**config.mk**
```make
export PLATFORM = ihp-sg13g2
export DESIGN_NAME = spec_var_latency_adder
export DESIGN_NICKNAME = d
export VERILOG_FILES = /design/src/rtl/spec_adder_pkg.sv /design/src/rtl/spec_cla_block.sv /design/src/rtl/spec_var_latency_adder.sv
export SDC_FILE = /design/constraint.sdc
export NUM_CORES = 1
export LEC_CHECK = 0
export ABC_AREA = 0
export BUFFER_PORTS_ARGS = -buffer_cell sg13g2_buf_2
export CORE_UTILIZATION = 45
export CTS_BUF_LIST = sg13g2_buf_4 sg13g2_buf_8 sg13g2_buf_16
export CTS_CLUSTER_SIZE = 7
export DETAILED_ROUTE_END_ITERATION = 10
export PLACE_DENSITY = 0.71
export SLEW_MARGIN = 20
export SYNTH_ARGS = -nofsm -noshare
export SYNTH_HDL_FRONTEND = slang
export SYNTH_SLANG_ARGS = --single-unit
```
**constraint.sdc**
```tcl
create_clock -name clk -period 1.9 [get_ports clk]
set_input_delay 0.095 -clock clk [delete_from_list [all_inputs] [get_ports clk]]
set_output_delay 0.095 -clock clk [all_outputs]
set_load 0.03 [all_outputs]
```
**src/rtl/spec_adder_pkg.sv**
```systemverilog
// Shared types and defaults for the speculative variable-latency adder.
// Contents: FSM state enum, default WIDTH/BLK/CNT_W, configuration legality check.
package spec_adder_pkg;

  localparam int unsigned DEF_WIDTH = 16;
  localparam int unsigned DEF_BLK   = 4;
  localparam int unsigned DEF_CNT_W = 16;

  typedef enum logic [1:0] {
    IDLE = 2'd0,
    EVAL = 2'd1,
    FIX  = 2'd2,
    OUT  = 2'd3
  } state_e;

  // WIDTH must split evenly into blocks of at least two bits.
  function automatic bit cfg_ok(input int unsigned width, input int unsigned blk);
    return (blk >= 2) && (width >= blk) && ((width % blk) == 0);
  endfunction

endpackage

```
**src/rtl/spec_cla_block.sv**
```systemverilog
// BLK-bit carry-lookahead block.
// Ports: a, b (operand slices), ci (carry-in) -> s (sum slice), co (carry-out),
//        p (group propagate), g (group generate). p/g do not depend on ci.
module spec_cla_block
  import spec_adder_pkg::*;
#(
  parameter int unsigned BLK = DEF_BLK
) (
  input  logic [BLK-1:0] a,
  input  logic [BLK-1:0] b,
  input  logic           ci,
  output logic [BLK-1:0] s,
  output logic           co,
  output logic           p,
  output logic           g
);

  logic [BLK-1:0] prop;
  logic [BLK-1:0] gen;

  // Bit carries and group generate folded from the bit-level P/G terms.
  always_comb begin
    logic carry;
    logic gg;
    prop  = a ^ b;
    gen   = a & b;
    s     = '0;
    carry = ci;
    gg    = 1'b0;
    for (int unsigned i = 0; i < BLK; i++) begin
      s[i]  = prop[i] ^ carry;
      carry = gen[i] | (prop[i] & carry);
      gg    = gen[i] | (prop[i] & gg);
    end
    p  = &prop;
    g  = gg;
    co = gg | (&prop & ci);
  end

endmodule

```
**src/rtl/spec_var_latency_adder.sv**
```systemverilog
// Variable-latency speculative adder with valid/ready handshake.
// Blocks above block 0 start from a predicted carry (generate of the MSB below);
// a P/G chain yields the true block carries and flags mispredictions.
// Optional macro ERROR_RECOVERY_EN: adds the FIX state and exact-sum path so
// mispredicted results cost one extra cycle but are delivered exact.
// Ports: clk, rst (sync, active-high); in_valid/in_ready, a, b, cin (operands);
//        out_valid/out_ready, sum, cout, spec_err, exact (result);
//        err_cnt (saturating misprediction count).
module spec_var_latency_adder
  import spec_adder_pkg::*;
#(
  parameter int unsigned WIDTH = DEF_WIDTH,
  parameter int unsigned BLK   = DEF_BLK,
  parameter int unsigned CNT_W = DEF_CNT_W
) (
  input  logic             clk,
  input  logic             rst,
  input  logic             in_valid,
  output logic             in_ready,
  input  logic [WIDTH-1:0] a,
  input  logic [WIDTH-1:0] b,
  input  logic             cin,
  output logic             out_valid,
  input  logic             out_ready,
  output logic [WIDTH-1:0] sum,
  output logic             cout,
  output logic             spec_err,
  output logic             exact,
  output logic [CNT_W-1:0] err_cnt
);

  localparam int unsigned NB = WIDTH / BLK;
  localparam logic [CNT_W-1:0] CNT_MAX = '1;

  if (!cfg_ok(WIDTH, BLK)) begin : g_cfg_check
    $error("spec_var_latency_adder: WIDTH must be a multiple of BLK and BLK >= 2");
  end

  state_e           state_q, state_d;
  logic [WIDTH-1:0] a_q, a_d, b_q, b_d;
  logic             cin_q, cin_d;
  logic [WIDTH-1:0] sum_q, sum_d;
  logic             cout_q, cout_d;
  logic             spec_err_q, spec_err_d;
  logic             exact_q, exact_d;
  logic             out_valid_q, out_valid_d;
  logic [CNT_W-1:0] err_cnt_q, err_cnt_d;

  logic [NB-1:0]    pc;
  logic [NB-1:0]    blk_p;
  logic [NB-1:0]    blk_g;
  logic [NB-1:0]    blk_co;
  logic [NB:0]      ac;
  logic [WIDTH-1:0] spec_sum;
  logic             spec_cout;
  logic             err_c;
  logic             in_ready_c;
  logic             accept_c;

  // Predicted block carries: exact cin for block 0, MSB generate below otherwise.
  always_comb begin
    pc    = '0;
    pc[0] = cin_q;
    for (int unsigned k = 1; k < NB; k++) begin
      pc[k] = a_q[k*BLK-1] & b_q[k*BLK-1];
    end
  end

  for (genvar k = 0; k < NB; k++) begin : g_blk
    spec_cla_block #(.BLK(BLK)) u_cla (
      .a  (a_q[k*BLK +: BLK]),
      .b  (b_q[k*BLK +: BLK]),
      .ci (pc[k]),
      .s  (spec_sum[k*BLK +: BLK]),
      .co (blk_co[k]),
      .p  (blk_p[k]),
      .g  (blk_g[k])
    );
  end

  assign spec_cout = blk_co[NB-1];

  // True block carries from the group P/G chain; prediction can only miss a carry.
  always_comb begin
    logic carry;
    ac    = '0;
    err_c = 1'b0;
    carry = cin_q;
    ac[0] = carry;
    for (int unsigned k = 0; k < NB; k++) begin
      carry   = blk_g[k] | (blk_p[k] & carry);
      ac[k+1] = carry;
    end
    for (int unsigned k = 1; k < NB; k++) begin
      err_c = err_c | (ac[k] & ~pc[k]);
    end
  end

  // Lower-block carry-outs are superseded by the P/G chain.
  logic unused_sink;

`ifdef ERROR_RECOVERY_EN
  logic [WIDTH-1:0] exact_sum;
  logic             exact_cout;

  // Exact sum: each block re-evaluated from its true carry-in.
  always_comb begin
    logic        carry;
    int unsigned j;
    exact_sum = '0;
    for (int unsigned k = 0; k < NB; k++) begin
      carry = ac[k];
      for (int unsigned i = 0; i < BLK; i++) begin
        j            = k * BLK + i;
        exact_sum[j] = a_q[j] ^ b_q[j] ^ carry;
        carry        = (a_q[j] & b_q[j]) | ((a_q[j] ^ b_q[j]) & carry);
      end
    end
  end

  assign exact_cout  = ac[NB];
  assign unused_sink = ^blk_co;
`else
  assign unused_sink = ^{blk_co, ac[NB]};
`endif

  assign in_ready_c = (state_q == IDLE) | ((state_q == OUT) & out_ready);
  assign accept_c   = in_valid & in_ready_c;

  // Next-state, operand capture and result loading.
  always_comb begin
    state_d     = state_q;
    a_d         = a_q;
    b_d         = b_q;
    cin_d       = cin_q;
    sum_d       = sum_q;
    cout_d      = cout_q;
    spec_err_d  = spec_err_q;
    exact_d     = exact_q;
    out_valid_d = out_valid_q;
    err_cnt_d   = err_cnt_q;

    if (accept_c) begin
      a_d   = a;
      b_d   = b;
      cin_d = cin;
    end

    case (state_q)
      IDLE: begin
        if (accept_c) state_d = EVAL;
      end
      EVAL: begin
        if (err_c && (err_cnt_q != CNT_MAX)) err_cnt_d = err_cnt_q + CNT_W'(1);
`ifdef ERROR_RECOVERY_EN
        if (err_c) begin
          state_d = FIX;
        end else begin
`else
        begin
`endif
          sum_d       = spec_sum;
          cout_d      = spec_cout;
          spec_err_d  = err_c;
          exact_d     = ~err_c;
          out_valid_d = 1'b1;
          state_d     = OUT;
        end
      end
      FIX: begin
`ifdef ERROR_RECOVERY_EN
        sum_d       = exact_sum;
        cout_d      = exact_cout;
        spec_err_d  = 1'b1;
        exact_d     = 1'b1;
        out_valid_d = 1'b1;
        state_d     = OUT;
`else
        state_d     = IDLE;
`endif
      end
      OUT: begin
        if (out_ready) begin
          out_valid_d = 1'b0;
          state_d     = in_valid ? EVAL : IDLE;
        end
      end
      default: state_d = IDLE;
    endcase
  end

  always_ff @(posedge clk) begin
    if (rst) begin
      state_q     <= IDLE;
      a_q         <= '0;
      b_q         <= '0;
      cin_q       <= 1'b0;
      sum_q       <= '0;
      cout_q      <= 1'b0;
      spec_err_q  <= 1'b0;
      exact_q     <= 1'b0;
      out_valid_q <= 1'b0;
      err_cnt_q   <= '0;
    end else begin
      state_q     <= state_d;
      a_q         <= a_d;
      b_q         <= b_d;
      cin_q       <= cin_d;
      sum_q       <= sum_d;
      cout_q      <= cout_d;
      spec_err_q  <= spec_err_d;
      exact_q     <= exact_d;
      out_valid_q <= out_valid_d;
      err_cnt_q   <= err_cnt_d;
    end
  end

  assign in_ready  = in_ready_c;
  assign out_valid = out_valid_q;
  assign sum       = sum_q;
  assign cout      = cout_q;
  assign spec_err  = spec_err_q;
  assign exact     = exact_q;
  assign err_cnt   = err_cnt_q;

endmodule

```
==> impl_table.tex, run 1 <==
\begin{tabular}{lr}
\hline
Metric & Value \\
\hline
\multicolumn{2}{l}{\textbf{Worst setup path}} \\
\quad Worst path slowest cell & sg13g2\_dfrbpq\_1 \\
\quad Endpoint type of the worst setup path & flip-flop \\
\quad Cells along the critical path & nand2b\_1, buf\_1, nor2\_1, a22oi\_1, a21oi\_2, nand4\_1, mux2\_1 \\
\quad Kind of launch point of the worst setup path & flip-flop \\
\quad Cell family contributing the most delay on the critical path & simple AND/OR/NAND/NOR gates \\
\quad Endpoint required time on the critical path & 2240 ps \\
\quad Delay of the slowest critical-path stage & 230 ps \\
\quad Startpoint of the worst setup timing path & state\_q[0]\$\_SDFFE\_PP0P\_ \\
\quad CP arrival & 1830 ps \\
\quad Largest fanout of any net on the critical path & 7 \\
\quad Setup slack of the most critical reg-to-reg path & 410 ps \\
\quad R2r endpoint & err\_cnt[6]\$\_SDFFE\_PP0P\_ \\
\quad Worst-case reg-to-reg path depth & 7 \\
\quad Critical Setup Path Class & reg -> reg \\
\quad Reg-to-reg critical path startpoint & state\_q[0]\$\_SDFFE\_PP0P\_ \\
\quad WP buf/inv & 1 \\
\multicolumn{2}{l}{\textbf{Clock tree}} \\
\quad H-tree lvl count & 4 \\
\quad Num CTS Buffers & 17 \\
\quad Count of clock tree sinks & 71 \\
\quad Clock tree from TritonCTS & built \\
\quad Cell chosen for the clock root & sg13g2\_buf\_4 \\
\quad Maximum buffer depth of the clock tree & 2 \\
\quad Clock network latency to the later pin of the worst-skew pair & 460 ps \\
\quad Clock slew at the register clock pins of the worst setup and hold paths & 30 ps \\
\multicolumn{2}{l}{\textbf{Detailed routing}} \\
\quad Final wirelength & 13000 microns \\
\quad DR iter-0 viols & 135 \\
\quad Detail-routed via count per cell & 5.25 \\
\quad Average wire per cell in the routed design & 20.2 microns \\
\quad Count of unresolved DRC violations after routing & 0 \\
\quad Number of optimization iterations in the first detailed-route pass & 4 \\
\quad Number of antenna-violating nets in the routed design & 0 \\
\quad Vias & 3384 \\
\multicolumn{2}{l}{\textbf{STA}} \\
\quad Final worst path period need & 1490 ps \\
\quad Slew Limit Headroom & 0.869 \\
\quad Unrepaired setup endpoints after global routing & no \\
\quad Final hold violation count & 0 \\
\quad Final worst-path cycle share & 0.783 \\
\quad Peak clock frequency supported by timing & 672 MHz \\
\quad Max-fanout violation count & 1 \\
\quad Max-slew violation count & 0 \\
\quad Worst slew pin tran & 329 ps \\
\quad Maximum clock skew at final layout & 5.30 ps \\
\quad Setup TNS Final & 0 ps \\
\quad Setup violation total in the final timing report & 0 \\
\multicolumn{2}{l}{\textbf{Global routing}} \\
\quad Vias in the first global route & 3513 \\
\quad Total global routing track utilization & 0.0747 \\
\quad First-pass GRT wire length & 21300 microns \\
\quad Remaining global-route overflow & 0 \\
\quad Number of antenna violations at the first check in global routing & 0 \\
\quad Largest net degree at the start of global routing & 17 \\
\multicolumn{2}{l}{\textbf{Logic synthesis}} \\
\quad Synthesized-area fraction occupied by ao, oa, aoi and oai cells & 0.126 \\
\quad Synth area leaders & sg13g2\_dfrbpq\_1 (51\%), sg13g2\_nand2\_1 (12\%), sg13g2\_a21oi\_1 (8.8\%) \\
\quad Number of storage elements in the synthesis netlist & 71 \\
\quad Multiplexer share of the synthesized area & 0.0266 \\
\quad Proportion of netlist area held by the largest area contributor & 0.510 \\
\quad Main flop type after synthesis & sg13g2\_dfrbpq\_1 \\
\quad Library cell with the largest summed area after synthesis & sg13g2\_dfrbpq\_1 \\
\quad Synth Instances & 430 \\
\quad Count of synthesis-stage warnings from yosys & 1 \\
\quad Per-instance average area after synthesis & 15.9 sq um \\
\quad Xor-xnor portion of the synthesized cell area & 0.0703 \\
\quad Leading post-synthesis cells by instance count & sg13g2\_nand2\_1 (111), sg13g2\_dfrbpq\_1 (71), sg13g2\_a21oi\_1 (66), sg13g2\_nor2\_1 (32), sg13g2\_xnor2\_1 (27) \\
\quad Synthesized cell area & 6820 sq um \\
\quad Sequential cell area fraction in the yosys report & 0.510 \\
\quad Number of unique standard cell types used by synthesis & 31 \\
\quad Simple-gate share of the synthesized area & 0.231 \\
\quad Dominant combinational cell family by area after synthesis & simple AND/OR/NAND/NOR gates \\
\quad Most repeated cell in the gate-level netlist after synthesis & sg13g2\_nand2\_1 \\
\multicolumn{2}{l}{\textbf{Floorplanning}} \\
\quad Die Footprint & 25000 sq um \\
\quad I/O pins & 74 \\
\quad Die extent in y & 158 microns \\
\quad Well-tap cell count & 0 \\
\quad Initial standard-cell utilization of the core & 0.461 \\
\quad Area of the core & 14800 sq um \\
\quad Die width & 158 microns \\
\quad Site row count & 32 \\
\multicolumn{2}{l}{\textbf{Final layout}} \\
\quad Summed area of non-filler cells in the final layout & 9420 sq um \\
\quad Layout Nets & 674 \\
\quad Share of cells above drive strength 1 & 0.149 \\
\quad Count of filler cells inserted in the layout & 747 \\
\quad Diodes inserted & 0 \\
\quad Post-synthesis to final-layout area growth & 38.1\% \\
\multicolumn{2}{l}{\textbf{Power and ir drop}} \\
\quad Leakage power total & 402 nW \\
\quad Power density relative to cell area & 457 nW/um\^{}2 \\
\quad Maximum resistive drop on vdd & 12.1 mV \\
\multicolumn{2}{l}{\textbf{Hold path}} \\
\quad Worst Hold Path EP & state\_q[1]\$\_SDFFE\_PP0P\_ \\
\quad Hold Path Cell Cnt & 3 \\
\quad Worst hold-check path type & in -> reg \\
\quad Start point of the worst hold path & out\_ready \\
\multicolumn{2}{l}{\textbf{Run status}} \\
\quad Result of the run & complete, but fails checks \\
\quad Violations in the final reports & max-fanout violations \\
\multicolumn{2}{l}{\textbf{Placed design}} \\
\quad Number of port buffers & 73 \\
\quad Post-detailed-placement half-perimeter wirelength & 9590 microns \\
\quad RePlAce Congestion & 0.506 \\
\quad Placed instance area & 8010 sq um \\
\multicolumn{2}{l}{\textbf{Flow run}} \\
\quad Max Cap Violations & 0 \\
\hline
\end{tabular}
## stage by stage
step	instances	power (mW)	util	hold slack, ps	setup WS [ps]
floorplan	500	2.35	-	171	488
global placement	580	2.43	0.541	254	458
detailed placement	580	2.44	0.541	251	419
CTS	644	4.33	0.636	134	396
global route	644	4.45	0.636	128	231
finish	644	4.30	0.636	151	412
## worst min-delay path: stages
cell                  delay, ps
sg13g2_dlygate4sd3_1        340
sg13g2_buf_2                 80
sg13g2_a21oi_1               60
## worst max-delay path by stage
stage	endpoint	slack, ps	cells past startpoint
floorplan	err_cnt[3]$_SDFFE_PP0P_	490	8
global placement	err_cnt[3]$_SDFFE_PP0P_	460	7
detailed placement	err_cnt[6]$_SDFFE_PP0P_	420	7
CTS	a_q[6]$_SDFFE_PP0P_	400	7
global route	a_q[6]$_SDFFE_PP0P_	230	7
finish	err_cnt[6]$_SDFFE_PP0P_	410	7
## logic make-up after synthesis
| logic type | count (synthesis) |
|---|---|
| other cells | 1 |
| flops | 71 |
| mux | 10 |
| simple gates | 195 |
| compound gates | 89 |
| buf+inv | 31 |
| xor+xnor | 33 |
## flip-flops by register name (all words and copies together) (netlist names), 2 cells and up
signal / flops
a_q: 16
b_q: 16
err_cnt: 16
sum: 16
state_q: 2
## power by group
part / total [mW] / internal (mW) / switching [mW]
clock network: 1.83 / 1.30 / 0.528
logic: 0.323 / 0.148 / 0.174
registers: 2.15 / 2.11 / 0.0427
## routing by layer
layer	wire, microns	global-route usage
Metal2	7100	0.192
Metal5	0	0
Metal4	235	0
Metal3	5680	0.115
## placed cells by master (no fill, tap or decap), drive strengths merged
cell type,Yosys,final
tiehi,1,71
a221oi,6,6
or3,4,4
mux2,10,10
inv,10,19
nand3,8,8
buf,20,118
nand4,5,5
and2,10,10
nand2b,1,1
xnor2,27,27
nor3,2,2
nor2b,12,12
and3,1,1
dlygate4sd3,0,38
a21oi,68,68
o21ai,12,12
and4,6,6
a21o,1,1
dfrbpq,71,71
xor2,6,6
nand2,113,113
nor2,32,32
or2,1,1
a22oi,2,2
## area by class of cell
class                      instances  area [sq um]  share of cell area
clock buffer                      17           740              0.0786
clock inverter                     9          49.0             0.00520
inverter                          10          54.4             0.00578
multi-input combinational        327          3100               0.329
sequential                        71          3480               0.369
tie                               71           515              0.0547
timing repair buffer             139          1490               0.158
## timing repair
action                     4_1_cts  5_1_grt
gates resized for setup          0        0
hold endpoints to repair        40        0
hold buffers                    38        0
setup endpoints to repair        0        0
setup buffers                    0        0
(Power assumes the default switching activity.)
==> run 2: changes to the inputs <==
--- a/config.mk
+++ b/config.mk
@@ -5,7 +5,7 @@
 export SDC_FILE = /design/constraint.sdc
 export NUM_CORES = 1
 export LEC_CHECK = 0
-export ABC_AREA = 0
+export ABC_AREA = 1
 export BUFFER_PORTS_ARGS = -buffer_cell sg13g2_buf_2
 export CORE_UTILIZATION = 45
 export CTS_BUF_LIST = sg13g2_buf_4 sg13g2_buf_8 sg13g2_buf_16
==> constraint.sdc (replaced) <==
create_clock -name clk -period 1.5 [get_ports clk]
set_input_delay 0.075 -clock clk [delete_from_list [all_inputs] [get_ports clk]]
set_output_delay 0.075 -clock clk [all_outputs]
set_load 0.03 [all_outputs]
==> impl_table.tex, run 2 <==
\begin{tabular}{lr}
\hline
Metric & Value \\
\hline
\multicolumn{2}{l}{\textbf{STA}} \\
\quad Max-slew violation count & 0 (unchanged) \\
\quad Smallest hold slack & 192 ps (+40.8 ps) \\
\quad Slew Limit Headroom & 0.869 (about the same) \\
\quad Maximum clock skew at final layout & 5.23 ps (-0.0687 ps) \\
\quad Max-fanout violation count & 1 (unchanged) \\
\quad Final worst path period need & 1490 ps (-2.50 ps) \\
\quad Setup violation total in the final timing report & 0 (unchanged) \\
\quad Final worst-path cycle share & 0.991 (+0.207) \\
\quad Peak clock frequency supported by timing & 673 MHz (+0.17\%) \\
\quad Final hold violation count & 0 (unchanged) \\
\quad Unrepaired setup endpoints after global routing & yes \\
\quad Worst slew pin tran & 329 ps (-0.639 ps) \\
\multicolumn{2}{l}{\textbf{Hold path}} \\
\quad Hold Path Cell Cnt & 4 (+1) \\
\quad Start point of the worst hold path & b[0] \\
\quad Worst hold-check path type & in -> reg \\
\quad Worst Hold Path EP & b\_q[0]\$\_SDFFE\_PP0P\_ \\
\multicolumn{2}{l}{\textbf{Detailed routing}} \\
\quad Average wire per cell in the routed design & 18.9 microns (-6.4\%) \\
\quad DR iter-0 viols & 166 (+23\%) \\
\quad Number of optimization iterations in the first detailed-route pass & 4 (unchanged) \\
\quad Number of antenna-violating nets in the routed design & 0 (unchanged) \\
\quad Count of unresolved DRC violations after routing & 0 (unchanged) \\
\quad Detail-routed via count per cell & 4.90 (-6.7\%) \\
\quad Final wirelength & 12600 microns (-3.1\%) \\
\quad Vias & 3271 (-3.3\%) \\
\multicolumn{2}{l}{\textbf{Worst setup path}} \\
\quad Kind of launch point of the worst setup path & flip-flop \\
\quad Endpoint required time on the critical path & 1830 ps (-410 ps) \\
\quad R2r endpoint & err\_cnt[9]\$\_SDFFE\_PP0P\_ \\
\quad Endpoint type of the worst setup path & flip-flop \\
\quad Delay of the slowest critical-path stage & 190 ps (-40 ps) \\
\quad Largest fanout of any net on the critical path & 6 (-1) \\
\quad CP arrival & 1820 ps (about the same) \\
\quad Worst-case reg-to-reg path depth & 13 (+6) \\
\quad Critical Setup Path Class & reg -> reg \\
\quad Worst path slowest cell & sg13g2\_dfrbpq\_2 \\
\quad Cells along the critical path & nand2\_2, nor3\_2, nand4\_1, nor3\_2, nand3\_1, buf\_4, nor3\_2, nand3\_1, buf\_4, buf\_8, nand3\_1, nand2\_1, nor2\_2 \\
\quad Reg-to-reg critical path startpoint & err\_cnt[1]\$\_SDFFE\_PP0P\_ \\
\quad Setup slack of the most critical reg-to-reg path & 10 ps (-400 ps) \\
\multicolumn{2}{l}{\textbf{Clock tree}} \\
\quad Count of clock tree sinks & 71 (unchanged) \\
\quad Clock network latency to the later pin of the worst-skew pair & 460 ps (about the same) \\
\quad H-tree lvl count & 4 (unchanged) \\
\quad Cell chosen for the clock root & sg13g2\_buf\_4 \\
\quad Maximum buffer depth of the clock tree & 2 (unchanged) \\
\quad Clock slew at the register clock pins of the worst setup and hold paths & 30 ps (about the same) \\
\quad Clock tree from TritonCTS & built \\
\quad Num CTS Buffers & 17 (unchanged) \\
\multicolumn{2}{l}{\textbf{Final layout}} \\
\quad Area of the multi-input gates & 2650 sq um (-14\%) \\
\quad Seq. cell area & 3490 sq um (+0.42\%) \\
\quad Share of cells above drive strength 1 & 0.210 (+0.0608) \\
\quad Commonest non-fill, non-tap cells in the layout & sg13g2\_buf\_2 (77), sg13g2\_tiehi (71), sg13g2\_a21oi\_1 (66) \\
\quad Count of filler cells inserted in the layout & 660 (-12\%) \\
\quad Summed area of non-filler cells in the final layout & 9610 sq um (+2.0\%) \\
\quad Post-synthesis to final-layout area growth & 47.0\% \\
\quad Diodes inserted & 0 (unchanged) \\
\quad Most common cell after layout, fill and taps aside & sg13g2\_buf\_2 \\
\quad Post-layout instance count excluding filler cells & 667 (+3.6\%) \\
\quad Layout Nets & 697 (+3.4\%) \\
\multicolumn{2}{l}{\textbf{Logic synthesis}} \\
\quad Number of unique standard cell types used by synthesis & 21 (-32\%) \\
\quad Sequential cell area fraction in the yosys report & 0.532 (+0.0222) \\
\quad Leading post-synthesis cells by instance count & sg13g2\_dfrbpq\_1 (71), sg13g2\_a21oi\_1 (66), sg13g2\_o21ai\_1 (62), sg13g2\_nand2\_1 (53), sg13g2\_inv\_1 (52) \\
\quad Synth area leaders & sg13g2\_dfrbpq\_1 (53\%), sg13g2\_a21oi\_1 (9.2\%), sg13g2\_o21ai\_1 (8.6\%) \\
\quad Number of storage elements in the synthesis netlist & 71 (unchanged) \\
\quad Synth Instances & 416 (-3.3\%) \\
\quad Synthesized cell area & 6530 sq um (-4.2\%) \\
\quad Proportion of netlist area held by the largest area contributor & 0.532 (+0.0222) \\
\quad Library cell with the largest summed area after synthesis & sg13g2\_dfrbpq\_1 \\
\quad Per-instance average area after synthesis & 15.7 sq um (-0.95\%) \\
\quad Main flop type after synthesis & sg13g2\_dfrbpq\_1 \\
\quad Count of synthesis-stage warnings from yosys & 1 (unchanged) \\
\quad Most repeated cell in the gate-level netlist after synthesis & sg13g2\_dfrbpq\_1 \\
\multicolumn{2}{l}{\textbf{Run status}} \\
\quad Result of the run & complete, but fails checks \\
\quad Violations in the final reports & max-fanout violations \\
\multicolumn{2}{l}{\textbf{Floorplanning}} \\
\quad Die width & 155 microns (-1.6\%) \\
\quad Area of the core & 14100 sq um (-5.0\%) \\
\quad Initial standard-cell utilization of the core & 0.465 (+0.00411) \\
\quad Die Footprint & 24200 sq um (-3.3\%) \\
\quad Well-tap cell count & 0 (unchanged) \\
\quad I/O pins & 74 (unchanged) \\
\quad Die extent in y & 155 microns (-1.6\%) \\
\quad Site row count & 31 (-3.1\%) \\
\multicolumn{2}{l}{\textbf{Power and ir drop}} \\
\quad Switch share & 0.182 (+0.00857) \\
\quad Switching power & 1.03 mW (+39\%) \\
\quad Fraction of power consumed by the clock network & 0.404 (-0.021) \\
\quad Leakage power total & 356 nW (-11\%) \\
\quad Part of the total power dissipated in sequential elements & 0.494 (-0.006) \\
\quad Maximum resistive drop on vdd & 23.1 mV (+92\%) \\
\quad Design internal power & 4.64 mW (+31\%) \\
\quad Power density relative to cell area & 591 nW/um\^{}2 (+29\%) \\
\quad Part of the total power dissipated in combinational logic & 0.102 (+0.027) \\
\multicolumn{2}{l}{\textbf{Global routing}} \\
\quad Total global routing track utilization & 0.0729 (-0.00172) \\
\quad Remaining global-route overflow & 0 (unchanged) \\
\quad Largest net degree at the start of global routing & 17 (unchanged) \\
\quad Vias in the first global route & 3416 (-2.8\%) \\
\quad First-pass GRT wire length & 20100 microns (-5.4\%) \\
\quad Number of antenna violations at the first check in global routing & 0 (unchanged) \\
\multicolumn{2}{l}{\textbf{Placed design}} \\
\quad Post-detailed-placement half-perimeter wirelength & 9320 microns (-2.9\%) \\
\quad Placed instance count & 590 (+1.7\%) \\
\quad RePlAce Congestion & 0.490 (-3.2\%) \\
\quad Placed instance area & 7960 sq um (-0.66\%) \\
\quad Number of port buffers & 73 (unchanged) \\
\multicolumn{2}{l}{\textbf{Flow run}} \\
\quad Max Cap Violations & 0 (unchanged) \\
\hline
\end{tabular}
[run 2: area by class of cell]
| cell class | instances | area share |
|---|---|---|
| clock buffer | 17 | 0.0771 |
| clock inverter | 9 | 0.00510 |
| inverter | 52 | 0.0298 |
| multi-input combinational | 271 | 0.276 |
| sequential | 71 | 0.364 |
| tie | 71 | 0.0536 |
| timing repair buffer | 176 | 0.195 |
[run 2: how the worst max path moves through the flow]
stage	from	endpoint	slack, ps	cells past startpoint
finish	err_cnt[1]$_SDFFE_PP0P_	err_cnt[9]$_SDFFE_PP0P_	10	13
global route	err_cnt[1]$_SDFFE_PP0P_	err_cnt[9]$_SDFFE_PP0P_	-120	13
CTS	a_q[3]$_SDFFE_PP0P_	err_cnt[10]$_SDFFE_PP0P_	-10	13
detailed placement	a_q[3]$_SDFFE_PP0P_	err_cnt[10]$_SDFFE_PP0P_	-50	13
global placement	a_q[3]$_SDFFE_PP0P_	err_cnt[10]$_SDFFE_PP0P_	20	13
floorplan	err_cnt[0]$_SDFFE_PP0P_	err_cnt[2]$_SDFFE_PP0P_	6	11
[run 2: metal layers]
| layer | GRT usage | share of wire | wire [microns] |
|---|---|---|---|
| Metal2 | 0.188 | 0.57 | 7230 |
| Metal4 | 0 | 0.015 | 183 |
| Metal5 | 0 | 0 | 0 |
| Metal3 | 0.113 | 0.41 | 5200 |
[run 2: repair_timing]
| item | in CTS | in global routing |
|---|---|---|
| resized for setup | 2 | 25 |
| hold buffers | 41 | 0 |
| endpoints found under the setup margin | 13 | 18 |
| setup buffers | 2 | 9 |
| endpoints found under the hold margin | 44 | 0 |
| pin swaps | 2 | 8 |
| gates cloned | 0 | 0 |
[run 2: metrics by stage]
step           power, mW  setup slack [ps]  TNS [ps]   util
2_1_floorplan       3.15              5.56         0      -
3_3_place_gp        3.31              21.6         0  0.566
3_5_place_dp        3.32             -53.0      -288  0.566
4_1_cts             5.72             -10.1     -10.1  0.671
5_1_grt             5.89              -115     -1440  0.683
6_report            5.68              14.0         0  0.683
[run 2: cell families after synthesis]
logic type | count (synthesis) | share of synthesized area
buf+inv | 73 | 0.0703
other cells | 1 | 0.00111
simple gates | 102 | 0.127
compound gates | 134 | 0.191
xor+xnor | 35 | 0.0778
flops | 71 | 0.532
[run 2: worst max-delay path: cells and delay by family (launching register included)]
family | cells | cell delay [ps]
buffers and inverters | 3 | 290
flip-flops | 1 | 190
AND/OR/NAND/NOR | 10 | 870
[run 2: power by group through the flow]
| stage | registers [mW] | logic [mW] | clock network (mW) |
|---|---|---|---|
| floorplan | 2.87 | 0.277 | 0 |
| global placement | 2.82 | 0.487 | 0 |
| detailed placement | 2.83 | 0.495 | 0 |
| CTS | 2.80 | 0.568 | 2.35 |
| global route | 2.82 | 0.641 | 2.43 |
| finish | 2.81 | 0.578 | 2.29 |
==> run 3: changes to the inputs <==
--- a/config.mk
+++ b/config.mk
@@ -6,12 +6,12 @@
 export NUM_CORES = 1
 export LEC_CHECK = 0
 export ABC_AREA = 1
-export BUFFER_PORTS_ARGS = -buffer_cell sg13g2_buf_2
 export CORE_UTILIZATION = 45
 export CTS_BUF_LIST = sg13g2_buf_4 sg13g2_buf_8 sg13g2_buf_16
 export CTS_CLUSTER_SIZE = 7
 export DETAILED_ROUTE_END_ITERATION = 10
-export PLACE_DENSITY = 0.71
+export DONT_BUFFER_PORTS = 1
+export PLACE_DENSITY = 0.65
 export SLEW_MARGIN = 20
 export SYNTH_ARGS = -nofsm -noshare
 export SYNTH_HDL_FRONTEND = slang
==> impl_table.tex, run 3 (synthesis gave the netlist of run 2 again) <==
\begin{tabular}{lr}
\hline
Metric & Value \\
\hline
\multicolumn{2}{l}{\textbf{Final layout}} \\
\quad Post-synthesis to final-layout area growth & 40.3\% \\
\quad Fin util & 0.652 (-0.0314) \\
\quad Share of cells above drive strength 1 & 0.134 (-0.0761) \\
\quad Most common cell after layout, fill and taps aside & sg13g2\_tiehi \\
\quad Count of filler cells inserted in the layout & 714 (+8.2\%) \\
\quad Layout Nets & 637 (-8.6\%) \\
\quad Diodes inserted & 0 (unchanged) \\
\quad Commonest non-fill, non-tap cells in the layout & sg13g2\_tiehi (71), sg13g2\_inv\_1 (64), sg13g2\_a21oi\_1 (64) \\
\quad Post-layout instance count excluding filler cells & 613 (-8.1\%) \\
\multicolumn{2}{l}{\textbf{STA}} \\
\quad Peak clock frequency supported by timing & 674 MHz (about the same) \\
\quad Final hold violation count & 9 (+9) \\
\quad Worst slew pin tran & 322 ps (-6.93 ps) \\
\quad Final worst path period need & 1480 ps (-1.27 ps) \\
\quad Smallest hold slack & -329 ps (-521 ps) \\
\quad Setup violation total in the final timing report & 0 (unchanged) \\
\quad Crit path setup slack, layout & 15.3 ps (+1.27 ps) \\
\quad Max-slew violation count & 0 (unchanged) \\
\quad Maximum clock skew at final layout & 2.54 ps (-2.69 ps) \\
\quad Unrepaired setup endpoints after global routing & yes \\
\quad Final worst-path cycle share & 0.990 (about the same) \\
\quad Max-fanout violation count & 1 (unchanged) \\
\quad Slew Limit Headroom & 0.872 (+0.00276) \\
\quad Setup TNS Final & 0 ps (unchanged) \\
\multicolumn{2}{l}{\textbf{Detailed routing}} \\
\quad Number of antenna-violating nets in the routed design & 0 (unchanged) \\
\quad DR iter-0 viols & 133 (-20\%) \\
\quad Detail-routed via count per cell & 5.12 (+4.5\%) \\
\quad Count of unresolved DRC violations after routing & 0 (unchanged) \\
\quad Metal3 Routed Length & 5110 microns (-1.8\%) \\
\quad Final wirelength & 12700 microns (+0.75\%) \\
\quad Vias & 3140 (-4.0\%) \\
\quad Metal2 wire length & 7280 microns (+0.68\%) \\
\quad Average wire per cell in the routed design & 20.7 microns (+9.6\%) \\
\quad Number of optimization iterations in the first detailed-route pass & 4 (unchanged) \\
\quad Metal4 WL post-DR & 324 microns (+77\%) \\
\multicolumn{2}{l}{\textbf{Power and ir drop}} \\
\quad Leakage power total & 368 nW (+3.4\%) \\
\quad Fraction of power consumed by the clock network & 0.412 (+0.008) \\
\quad Switch share & 0.184 (+0.00206) \\
\quad Maximum resistive drop on vdd & 7.69 mV (-67\%) \\
\quad Part of the total power dissipated in sequential elements & 0.507 (+0.013) \\
\quad Switching power & 1.04 mW (+0.67\%) \\
\quad Part of the total power dissipated in combinational logic & 0.081 (-0.021) \\
\quad Power density relative to cell area & 617 nW/um\^{}2 (+4.3\%) \\
\quad Design internal power & 4.61 mW (-0.71\%) \\
\multicolumn{2}{l}{\textbf{Clock tree}} \\
\quad Maximum buffer depth of the clock tree & 2 (unchanged) \\
\quad Count of clock tree sinks & 71 (unchanged) \\
\quad Cell chosen for the clock root & sg13g2\_buf\_4 \\
\quad Clock tree from TritonCTS & built \\
\quad Num CTS Buffers & 17 (unchanged) \\
\quad Clock network latency to the later pin of the worst-skew pair & 450 ps (about the same) \\
\quad Quantity of hold-fixing buffers added after cts & 42 (+2.4\%) \\
\quad H-tree lvl count & 4 (unchanged) \\
\quad Clock slew at the register clock pins of the worst setup and hold paths & 40 ps (about the same) \\
\multicolumn{2}{l}{\textbf{Worst setup path}} \\
\quad Endpoint type of the worst setup path & flip-flop \\
\quad Critical Setup Path Class & reg -> reg \\
\quad CP arrival & 1820 ps (about the same) \\
\quad Largest fanout of any net on the critical path & 8 (+2) \\
\quad Kind of launch point of the worst setup path & flip-flop \\
\quad Endpoint required time on the critical path & 1830 ps (about the same) \\
\multicolumn{2}{l}{\textbf{Placed design}} \\
\quad RePlAce Congestion & 0.503 (+2.6\%) \\
\quad Placed instance count & 527 (-11\%) \\
\quad Post-detailed-placement half-perimeter wirelength & 9110 microns (-2.2\%) \\
\quad Worst slack after detailed placement & 9.85 ps (+62.8 ps) \\
\quad Number of port buffers & 0 (-100\%) \\
\multicolumn{2}{l}{\textbf{Run status}} \\
\quad Violations in the final reports & negative hold slack, max-fanout violations \\
\quad Result of the run & complete, but fails checks \\
\multicolumn{2}{l}{\textbf{Floorplanning}} \\
\quad I/O pins & 74 (unchanged) \\
\quad Site row count & 31 (unchanged) \\
\quad Area of the core & 14100 sq um (unchanged) \\
\quad Die Footprint & 24200 sq um (unchanged) \\
\quad Die width & 155 microns (unchanged) \\
\quad Initial standard-cell utilization of the core & 0.465 (unchanged) \\
\quad Die extent in y & 155 microns (unchanged) \\
\quad Well-tap cell count & 0 (unchanged) \\
\multicolumn{2}{l}{\textbf{Global routing}} \\
\quad Total global routing track utilization & 0.0736 (+0.000621) \\
\quad Largest net degree at the start of global routing & 17 (unchanged) \\
\quad Vias in the first global route & 3263 (-4.5\%) \\
\quad Remaining global-route overflow & 0 (unchanged) \\
\quad Number of antenna violations at the first check in global routing & 0 (unchanged) \\
\quad First-pass GRT wire length & 20200 microns (+0.54\%) \\
\multicolumn{2}{l}{\textbf{Hold path}} \\
\quad Worst hold-check path type & in -> reg \\
\multicolumn{2}{l}{\textbf{Flow run}} \\
\quad Max Cap Violations & 0 (unchanged) \\
\hline
\end{tabular}
## run 3: cell types whose count changed in the layout (fill, tap and decap cells not counted), sizes merged
cell         before  now
dlygate4sd3      41   42
inv              61   67
buf             152   91
## run 3: cell type report
cell class | instances | area [sq um] | area share
Sequential cell | 71 | 3490 | 0.381
Inverter | 52 | 288 | 0.0315
Multi-Input combinational cell | 271 | 2690 | 0.294
Clock buffer | 17 | 740 | 0.0808
Timing Repair Buffer | 116 | 1350 | 0.147
Clock inverter | 15 | 81.6 | 0.00891
Tie cell | 71 | 515 | 0.0562
## run 3: path summary, 6_finish.rpt
kind | from | to | slack [ps] | cells after the start
setup / recovery | err_cnt[1]$_SDFFE_PP0P_ | err_cnt[0]$_SDFFE_PP0P_ | 20 | 12
hold / removal | rst | err_cnt[11]$_SDFFE_PP0P_ | -330 | 1
setup reg to reg | err_cnt[1]$_SDFFE_PP0P_ | err_cnt[0]$_SDFFE_PP0P_ | 20 | 12
hold reg to reg | a_q[8]$_SDFFE_PP0P_ | a_q[8]$_SDFFE_PP0P_ | 300 | 2
## run 3: power groups by stage
| stage | combinational (mW) | sequential [mW] | clock, mW |
|---|---|---|---|
| 5_1_grt | 0.519 | 2.88 | 2.46 |
| 3_5_place_dp | 0.360 | 2.89 | 0 |
| 4_1_cts | 0.437 | 2.86 | 2.38 |
| 6_report | 0.458 | 2.86 | 2.33 |
| 3_3_place_gp | 0.350 | 2.89 | 0 |
| 2_1_floorplan | 0.277 | 2.87 | 0 |
## run 3: per-layer routing
metal | vias to the layer above | part of all wire | global-route usage
Metal2 | 1367 | 0.57 | 0.191
Metal3 | 47 | 0.40 | 0.111
Metal5 | - | 0 | 0
Metal1 | 1726 | - | -
Metal4 | 0 | 0.025 | 0.000946
## run 3: worst max-delay path, stage by stage (launching register included)
cell	delay, ps
sg13g2_dfrbpq_2	190
sg13g2_nand2_2	60
sg13g2_nor3_2	90
sg13g2_nand4_1	160
sg13g2_nor3_2	110
sg13g2_nand3_1	130
sg13g2_nor3_2	110
sg13g2_nand3_1	130
sg13g2_buf_8	120
sg13g2_buf_8	80
sg13g2_nand3_1	50
sg13g2_nand2_1	90
sg13g2_nor2_2	50
## run 3: per-stage QoR
stage                     hold slack (ps)  area, sq um  power (mW)
after global routing                 -357         9160        5.86
after detailed placement              134         7370        3.25
after global placement                133         7370        3.24
after floorplan                       151         7050        3.15
final                                -329         9160        5.65
after CTS                            -347         8900        5.68
## run 3: what timing repair did
item / CTS / global route
endpoints found under the hold margin: 47 / 8
setup endpoints to repair: 1 / 19
pin swaps: 0 / 10
setup buffers: 0 / 12
gates resized for setup: 2 / 40
